File: src/rtl/rectify.sv
// rectify: saturating-ReLU activation stage with a gated error return path.
// Forward pass clamps a signed Q8.8 sum into an unsigned Q0.8 activation and
// remembers whether the sum fell inside the linear region. The backward pass
// forwards the downstream error only when that region flag is set.
module rectify (
    input  logic        clock,
    input  logic        reset,
    input  logic        train,
    input  logic        arg_valid,
    input  logic [15:0] arg_data,
    output logic        arg_ready,
    output logic        res_valid,
    output logic [7:0]  res_data,
    input  logic        res_ready,
    input  logic        err_valid,
    input  logic [15:0] err_data,
    output logic        err_ready,
    output logic        fbk_valid,
    output logic [15:0] fbk_data,
    input  logic        fbk_ready
);

    typedef enum logic [1:0] {
        ARG = 2'd0,
        RES = 2'd1,
        ERR = 2'd2,
        FBK = 2'd3
    } state_t;

    state_t      state_q, state_d;
    logic [7:0]  resData_q, resData_d;
    logic        slope_q, slope_d;
    logic [15:0] fbkData_q, fbkData_d;

    logic        sumNonPositive;
    logic        sumAboveRange;

    // The sum is non-positive when its sign bit is set or it is exactly zero;
    // it overflows the 8-bit activation when positive with any integer bit
    // above bit 7 set.
    always_comb begin
        sumNonPositive = arg_data[15] || (arg_data == 16'h0000);
        sumAboveRange  = !arg_data[15] && (|arg_data[14:8]);
    end

    // Next-state and data-register updates: each state waits for its own
    // handshake only, so stray valids in other states are ignored.
    always_comb begin
        state_d   = state_q;
        resData_d = resData_q;
        slope_d   = slope_q;
        fbkData_d = fbkData_q;
        case (state_q)
            ARG: begin
                if (arg_valid) begin
                    if (sumNonPositive) begin
                        resData_d = 8'h00;
                        slope_d   = 1'b0;
                    end else if (sumAboveRange) begin
                        resData_d = 8'hFF;
                        slope_d   = 1'b0;
                    end else begin
                        resData_d = arg_data[7:0];
                        slope_d   = 1'b1;
                    end
                    state_d = RES;
                end
            end
            RES: begin
                if (res_ready) begin
                    state_d = train ? ERR : ARG;
                end
            end
            ERR: begin
                if (err_valid) begin
                    fbkData_d = slope_q ? err_data : 16'h0000;
                    state_d   = FBK;
                end
            end
            FBK: begin
                if (fbk_ready) begin
                    state_d = ARG;
                end
            end
            default: begin
                state_d = ARG;
            end
        endcase
    end

    // State and data registers; reset wins over any handshake in the same cycle.
    always_ff @(posedge clock) begin
        if (reset) begin
            state_q   <= ARG;
            resData_q <= 8'h00;
            slope_q   <= 1'b0;
            fbkData_q <= 16'h0000;
        end else begin
            state_q   <= state_d;
            resData_q <= resData_d;
            slope_q   <= slope_d;
            fbkData_q <= fbkData_d;
        end
    end

    // Handshake flags decode straight from the registered state, so the
    // valids are glitch-free and the readies never depend on input valids.
    always_comb begin
        arg_ready = (state_q == ARG);
        res_valid = (state_q == RES);
        err_ready = (state_q == ERR);
        fbk_valid = (state_q == FBK);
        res_data  = resData_q;
        fbk_data  = fbkData_q;
    end

endmodule
File: config.mk
export PLATFORM = asap7
export DESIGN_NAME = rectify
export DESIGN_NICKNAME = d
export VERILOG_FILES = /design/src/rtl/rectify.sv
export SDC_FILE = /design/constraint.sdc
export NUM_CORES = 1
export LEC_CHECK = 0
export BUFFER_PORTS_ARGS = -buffer_cell BUFx4_ASAP7_75t_R
export CAP_MARGIN = 20
export CELL_PAD_IN_SITES_DETAIL_PLACEMENT = 0
export CELL_PAD_IN_SITES_GLOBAL_PLACEMENT = 2
export CORE_ASPECT_RATIO = 1.25
export CORE_UTILIZATION = 33
export CORNER = TC
export CTS_CLUSTER_DIAMETER = 25
export DETAILED_ROUTE_END_ITERATION = 6
export PLACE_DENSITY = 0.85
export SLEW_MARGIN = 10
export SYNTH_ARGS = -nofsm -noshare
export SYNTH_HDL_FRONTEND = slang
export SYNTH_SLANG_ARGS = --single-unit
File: constraint.sdc
# times in ps, capacitances in fF
create_clock -name clock -period 490 [get_ports clock]
set_clock_uncertainty 5 [all_clocks]
set_input_delay 49 -clock clock [delete_from_list [all_inputs] [get_ports clock]]
set_output_delay 49 -clock clock [all_outputs]
set_load 3 [all_outputs]
==> results of run 1 <==
[stage by stage]
stage / utilization / cell area, sq um
final: 0.460 / 29.4
after global routing: 0.460 / 29.4
after detailed placement: 0.449 / 28.8
after global placement: 0.449 / 28.8
after CTS: 0.460 / 29.4
after floorplan: - / 21.5
[placed cells by master (no fill, tap or decap)]
| master | synthesis | routed |
|---|---|---|
| AND3x1 | 1 | 1 |
| OR3x1 | 10 | 10 |
| OR5x1 | 1 | 1 |
| AND3x4 | 1 | 1 |
| OA211x2 | 1 | 1 |
| DFFHQNx1 | 27 | 27 |
| INVx2 | 1 | 1 |
| BUFx24 | 0 | 1 |
| NOR2x1 | 4 | 4 |
| BUFx4 | 0 | 66 |
| BUFx2 | 10 | 3 |
| AO21x1 | 1 | 1 |
| AND4x1 | 1 | 1 |
| AO33x2 | 1 | 1 |
| INVx1 | 28 | 28 |
| AND2x2 | 4 | 4 |
| INVx3 | 2 | 2 |
| OR4x1 | 2 | 2 |
| AOI21x1 | 1 | 1 |
| AND5x1 | 16 | 16 |
| OA31x2 | 16 | 16 |
| OA21x2 | 17 | 17 |
| AO32x1 | 8 | 8 |
[worst max-delay path by stage]
stage,end,slack [ps],cells after the start
final,err_ready,104,3
after global routing,err_ready,85,3
after CTS,err_ready,101,3
after detailed placement,err_ready,169,3
after global placement,err_ready,173,3
after floorplan,res_valid,287,4
[where the power goes]
part | leakage [nW] | total, mW | internal [mW] | switching [mW]
sequential | 5.96 | 0.0700 | 0.0670 | 0.00298
combinational | 22.0 | 0.0258 | 0.0136 | 0.0122
clock | 0.921 | 0.0474 | 0.0266 | 0.0209
total | 28.9 | 0.143 | 0.107 | 0.0360
[cells by family (layout without fill, tap and decap cells)]
group	Yosys count	count (layout)
and+or+nand+nor	40	40
AOI/OAI and AO/OA	45	45
buffers and inverters	47	101
DFF	27	27
[cell type report]
type	instances	area, sq um	area share
Clock buffer	4	0.656	0.0223
Tap cell	66	1.92	0.0654
Inverter	31	1.43	0.0486
Multi-Input combinational cell	85	10.8	0.367
Sequential cell	27	7.87	0.268
Timing Repair Buffer	66	6.74	0.229
[layer usage]
| layer | part of all wire | vias to the layer above | track usage |
|---|---|---|---|
| M1 | - | 687 | - |
| M2 | 0.36 | 855 | 0.110 |
| M3 | 0.49 | 103 | 0.123 |
| M4 | 0.10 | 30 | 0.0313 |
| M5 | 0.046 | 0 | 0.0241 |
| M6 | 0 | 0 | 0 |
| M7 | 0 | - | 0 |
[flip-flops by register name, indices dropped and copies added (netlist names)]
signal,cells
state_q,2
fbk_data,16
slope_q,1
res_data,8
[critical path, delay by kind of cell (launching register included)]
family,cells,cell delay [ps]
buf+inv,2,83
simple gates,1,38
flops,1,154
==> flow_summary_export.csv, run 1 <==
group,metric,value,unit
outcome,outcome,"completed",
yosys,synthCells,159,
sta,whs,22.0,ps
yosys,netlist_top_cells_area,"DFFHQNx1 37%, OA31x2 16%, AND5x1 8.7%",
critical_path,cp.arrival,332,ps
global_route,grt_max_degree,29,
floorplan,dieArea,102,sq um
routing,wl_m2,170,um
yosys,synth_most_common_cell,"INVx1",
global_route,grt.total_usage,0.0591,
yosys,synth_xor_area_frac,0,
sta,period_share,0.788,
global_route,overflow,0,
yosys,netlist_area,21.5,sq um
sta,tns,0,ps
sta,tightest_slew,219,ps
yosys,synth_common_cells,"28 x INVx1, 27 x DFFHQNx1, 17 x OA21x2",
yosys,yosysTopAreaCell,"DFFHQNx1",
routing,wire_per_inst,1.71,um
floorplan,dieHeight,11.0,um
floorplan,ios,67,
worst_hold_path,min_from,"fbk_ready",
sta,finalWorstSetupSlack,104,ps
clock_network,cts_tree,"done",
finish,fillers,354,
yosys,ys_types,24,
pwr,p_total,0.143,mW
critical_path,start_kind,"flip-flop",
yosys,yosysWarnings,1,
sta,fin_crit,386,ps
clock_network,clk_pin_slew,50,ps
finish,drive_above_1_share,0.531,
yosys,yosys.area.top_type_share,0.366,
placed_design,numPlacedInstances,275,
clock_network,cts_repair_resize_count,0,
sta,fmax,2590,MHz
placed_design,place_congestion,0.505,
critical_path,critical_path_class,"reg -> out",
global_route,grt_pass1_vias,1677,
worst_hold_path,min_to,"state_q[1]",
routing,drt-pass1-iter-count,2,
critical_path,critPathLaunch,"state_q[1]",
critical_path,reg2reg_slack,193,ps
critical_path,cp_data_required_time,436,ps
yosys,async_reset_ff_frac,0,
routing,drt-initial-drc-count,20,
finish,n_antenna_cell,0,
yosys,ys_ff_latch,27,
worst_hold_path,hold_class,"in -> reg",
yosys,synth-compound-area-share,0.309,
critical_path,max_stage_delay,154,ps
yosys,syn_nets,198,
clock_network,cts_inserted_buffers,3,
finish,syn_to_final_growth,36.8,%
yosys,synth_comb_area_leader,"compound AO/OA/AOI/OAI gates",
yosys,yosysSeqAreaShare,0.366,
floorplan,core_area,64.0,sq um
critical_path,end_kind,"primary output",
clock_network,numClockSinks,27,
critical_path,timing.rr.end,"fbk_data[6]",
critical_path,r2r_cells,3,
pwr,powerDensity,4870,nW/um^2
critical_path,rr_startpoint,"state_q[1]",
worst_hold_path,whs_path_depth,3,
floorplan,rows,33,
sta,final_max_slew_viol_count,0,
sta,rsz0062_at_grt,"no",
routing,ant_nets,0,
routing,via_per_inst,6.00,
clock_network,cts.htree.levels,1,
sta,setup_viol,0,
critical_path,critPathSlowestCell,"DFFHQNx1",
routing,drc,0,
yosys,syn_avg_cell_area,0.135,sq um
yosys,synth_ff_type,"DFFHQNx1",
sta,slew_headroom,0.317,
clock_network,ctsHoldBuffers,0,
placed_design,dpl.hpwl,369,um
placed_design,place_ws,169,ps
finish,nets,253,
routing,wl_m4,49,um
pwr,p_leak,28.9,nW
clock_network,cts_setup_buffers,0,
placed_design,port_buffers,66,
clock_network,clk_latency,53,ps
run,maxCapViolCount,0,
pwr,ir_worst_vdd,1540,uV
routing,vias,1675,
routing,postRouteWirelength,478,um
floorplan,start_util,0.336,
clock_network,cts_buffer_depth,2,
global_route,grt_pass1_wl,778,um
finish,stdcell_count,279,
clock_network,cts-root-buf,"BUFx2",
yosys,yosys.area_share.simple,0.193,
critical_path,crit_chain,"INVx3, AND2x2, BUFx4",
yosys,synthAdderAreaFrac,0,
critical_path,path_max_fanout,24,
floorplan,die_x,9.22,um
routing,m3_length,235,um
sta,hold_viol_final,0,
Note: power is estimated with default switching activity, not from simulation.
==> run 2, diff against run 1 <==
Settings changed: CORE_UTILIZATION 33 to 27, PLACE_DENSITY 0.85 to 0.74.
Clock period 490 ps to 325 ps, I/O delays scaled along.
==> flow_summary_export.csv, run 2 (same netlist as run 1, synthesis figures left out) <==
group,metric,value,unit
outcome,outcome,"completed",
placed_design,place_ws,108,ps
critical_path,crit_chain,"INVx3, AND2x2, BUFx4",
critical_path,cp_data_required_time,288,ps
global_route,overflow,0,
global_route,grt_max_degree,28,
finish,stdcell_count,289,
placed_design,dpl_cell_area,29.3,sq um
pwr,p_seq_frac,0.517,
sta,tightest_slew,109,ps
floorplan,ios,67,
clock_network,cts_tree,"done",
pwr,clkPwrFrac,0.269,
floorplan,start_util,0.279,
finish,final_cell_mix,"66 x BUFx4, 28 x INVx1, 27 x DFFHQNx1",
finish,n_antenna_cell,0,
critical_path,cp.arrival,246,ps
routing,drt-initial-drc-count,16,
worst_hold_path,whs_path_depth,3,
clock_network,cts-root-buf,"BUFx2",
placed_design,port_buffers,66,
critical_path,r2r_cells,3,
routing,drc,0,
clock_network,cts_buffer_depth,2,
sta,setup_viol,0,
critical_path,max_stage_delay,94,ps
critical_path,start_kind,"flip-flop",
routing,m3_length,235,um
critical_path,end_kind,"primary output",
pwr,switchingPower,0.0542,mW
finish,drive_above_1_share,0.539,
routing,vias,1656,
worst_hold_path,hold_class,"in -> reg",
floorplan,dieHeight,12.0,um
clock_network,clk_pin_slew,48,ps
sta,whs,4.77,ps
critical_path,critPathLaunch,"state_q[1]",
placed_design,numPlacedInstances,285,
pwr,p_comb_frac,0.213,
critical_path,reg2reg_slack,103,ps
critical_path,critical_path_class,"reg -> out",
clock_network,ctsHoldBuffers,0,
sta,final_max_slew_viol_count,0,
critical_path,timing.rr.end,"slope_q",
finish,final_common_cell,"BUFx4",
placed_design,dpl.hpwl,391,um
pwr,p_total,0.199,mW
finish,fin_util,0.385,
routing,wire_per_inst,1.75,um
sta,finalWorstSetupSlack,41.4,ps
floorplan,core_area,77.2,sq um
routing,wl_m2,190,um
pwr,powerDensity,6700,nW/um^2
global_route,grt_pass1_wl,798,um
routing,ant_nets,0,
routing,drt-pass1-iter-count,2,
routing,postRouteWirelength,507,um
clock_network,cts.htree.levels,1,
critical_path,rr_startpoint,"state_q[1]",
clock_network,numClockSinks,27,
finish,nets,257,
sta,rsz0062_at_grt,"no",
sta,period_share,0.873,
floorplan,die_x,9.98,um
critical_path,critPathCapture,"err_ready",
critical_path,path_max_fanout,18,
finish,fin_area,29.7,sq um
pwr,internal_power,0.145,mW
critical_path,critPathSlowestCell,"DFFHQNx1",
clock_network,cts_setup_buffers,0,
floorplan,dieArea,119,sq um
pwr,ir_worst_vdd,1550,uV
sta,slew_headroom,0.660,
finish,largest_reg_flops,16,
sta,tns,0,ps
routing,wl_m4,43,um
run,maxCapViolCount,0,
routing,via_per_inst,5.73,
clock_network,clk_latency,52,ps
sta,fin_crit,284,ps
global_route,grt.total_usage,0.0524,
pwr,p_leak,29.1,nW
global_route,grt_pass1_vias,1650,
clock_network,cts_inserted_buffers,3,
placed_design,place_congestion,0.507,
sta,fmax,3530,MHz
sta,hold_viol_final,0,
floorplan,rows,36,
pwr,swShare,0.272,
clock_network,cts_repair_resize_count,0,
finish,syn_to_final_growth,38.2,%
[run 2: area by class of cell]
class	instances	area, sq um
Fill cell	399	47.5
Tap cell	72	2.10
Multi-Input combinational cell	85	10.8
Inverter	31	1.43
Sequential cell	27	7.87
Timing Repair Buffer	70	7.09
Clock buffer	4	0.423
[run 2: how the worst min path moves through the flow]
stage                        to  slack (ps)   startpoint
floorplan            state_q[1]          46    fbk_ready
global placement    res_data[4]          63  res_data[4]
detailed placement  res_data[4]          62  res_data[4]
CTS                  state_q[1]           5    fbk_ready
global route         state_q[1]           3    fbk_ready
finish               state_q[1]           5    fbk_ready
[run 2: power by group through the flow]
stage	sequential, mW	clock, mW	combinational, mW
2_1_floorplan	0.106	0	0.0258
3_3_place_gp	0.108	0	0.0430
3_5_place_dp	0.108	0	0.0429
4_1_cts	0.103	0.0545	0.0430
5_1_grt	0.103	0.0571	0.0445
6_report	0.103	0.0536	0.0425
[run 2: critical path: cells and delay by family, from the launching register on]
kind | cells | cell delay [ps]
and+or+nand+nor | 1 | 32
buffers and inverters | 2 | 65
DFF | 1 | 94
[run 2: metal layers]
metal,global-route usage,share of wire,up-vias
M3,0.101,0.46,97
M5,0.0284,0.073,0
M1,-,-,695
M7,0,0,-
M6,0,0,0
M4,0.0219,0.085,40
M2,0.107,0.37,824
==> run 3, diff against run 2 <==
Settings changed: CORE_MARGIN set to 2.5.
==> flow_summary_export.csv, run 3 (same netlist as run 1, synthesis figures left out) <==
group,metric,value,unit
clock_network,clk_latency,52,ps
global_route,grt_pass1_wl,910,um
critical_path,r2r_cells,3,
clock_network,cts_inserted_buffers,3,
routing,drc,0,
pwr,switchingPower,0.0536,mW
pwr,p_comb_frac,0.224,
critical_path,cp.arrival,269,ps
worst_hold_path,whs_path_depth,3,
finish,n_antenna_cell,0,
floorplan,dieArea,194,sq um
worst_hold_path,min_to,"state_q[1]",
pwr,internal_power,0.135,mW
global_route,grt_util_m2,0.0657,
sta,rsz0062_at_grt,"no",
placed_design,place_ws,84.2,ps
clock_network,numClockSinks,27,
global_route,grt-busiest-layer,"M3",
clock_network,cts-root-buf,"BUFx2",
finish,final_cell_mix,"66 x BUFx4, 28 x INVx1, 27 x DFFHQNx1",
pwr,swShare,0.284,
clock_network,ctsHoldBuffers,0,
critical_path,end_kind,"primary output",
placed_design,dpl_cell_area,29.2,sq um
sta,finalWorstSetupSlack,18.8,ps
run,maxCapViolCount,0,
sta,period_share,0.942,
routing,vias,1667,
sta,final_max_slew_viol_count,0,
sta,fin_crit,306,ps
placed_design,port_buffers,66,
pwr,p_leak,28.7,nW
finish,final_common_cell,"BUFx4",
clock_network,cts_setup_buffers,0,
sta,tns,0,ps
finish,nets,256,
finish,drive_above_1_share,0.537,
floorplan,ios,67,
routing,wire_per_inst,2.13,um
routing,drt-initial-drc-count,36,
routing,postRouteWirelength,613,um
finish,fin_area,29.5,sq um
routing,ant_nets,0,
critical_path,start_kind,"flip-flop",
finish,fin_util,0.382,
worst_hold_path,min_from,"fbk_ready",
floorplan,start_util,0.279,
critical_path,cp_data_required_time,288,ps
sta,fmax,3270,MHz
floorplan,core_area,77.2,sq um
sta,hold_viol_final,0,
clock_network,clk_pin_slew,48,ps
sta,tightest_slew,109,ps
pwr,p_total,0.189,mW
placed_design,numPlacedInstances,284,
floorplan,die_x,13.0,um
global_route,m3_usage,0.0706,
sta,whs,5.65,ps
global_route,grt_max_degree,28,
sta,setup_viol,0,
critical_path,rr_startpoint,"state_q[1]",
clock_network,cts_tree,"done",
clock_network,cts_buffer_depth,2,
critical_path,reg2reg_slack,90,ps
placed_design,dpl.hpwl,482,um
clock_network,cts.htree.levels,1,
global_route,grt_pass1_vias,1662,
finish,largest_reg_flops,16,
finish,syn_to_final_growth,37.2,%
pwr,clkPwrFrac,0.227,
clock_network,cts_repair_resize_count,0,
routing,drt-pass1-iter-count,4,
floorplan,dieHeight,15.0,um
outcome,outcome,"completed",
critical_path,critical_path_class,"reg -> out",
critical_path,path_max_fanout,19,
pwr,powerDensity,6400,nW/um^2
pwr,ir_worst_vdd,1390,uV
global_route,m4_usage,0.0265,
worst_hold_path,hold_class,"in -> reg",
finish,stdcell_count,288,
sta,slew_headroom,0.658,
pwr,p_seq_frac,0.549,
global_route,grt.total_usage,0.0376,
placed_design,place_congestion,0.500,
critical_path,timing.rr.end,"fbk_data[1]",
floorplan,rows,36,
global_route,overflow,0,
routing,via_per_inst,5.79,
## run 3: power groups by stage
stage	clock, mW	combinational [mW]	sequential, mW
after floorplan	0	0.0258	0.106
final	0.0428	0.0422	0.104
after global placement	0	0.0429	0.108
after detailed placement	0	0.0428	0.108
after global routing	0.0462	0.0445	0.104
after CTS	0.0440	0.0429	0.104
## run 3: worst max path at each step
stage / start / endpoint
4_1_cts: state_q[0] / res_valid
6_report: state_q[0] / res_valid
5_1_grt: state_q[0] / res_valid
3_5_place_dp: state_q[0] / res_valid
2_1_floorplan: state_q[1] / fbk_data[0]
3_3_place_gp: state_q[0] / res_valid
## run 3: cell type report
cell class	instances	area (sq um)
inverter	31	1.43
fill	412	47.7
timing repair buffer	69	7.00
multi-input combinational	85	10.8
clock buffer	4	0.292
tap	72	2.10
sequential	27	7.87
## run 3: critical path: stages (launching register included)
cell	delay, ps
DFFHQNx1	98
INVx3	49
AND2x2	36
BUFx4	28
## run 3: per-layer routing
metal | wire [um] | share of wire
M4 | 74 | 0.12
M3 | 273 | 0.45
M5 | 57 | 0.093
M6 | 0 | 0
M7 | 0 | 0
M2 | 208 | 0.34
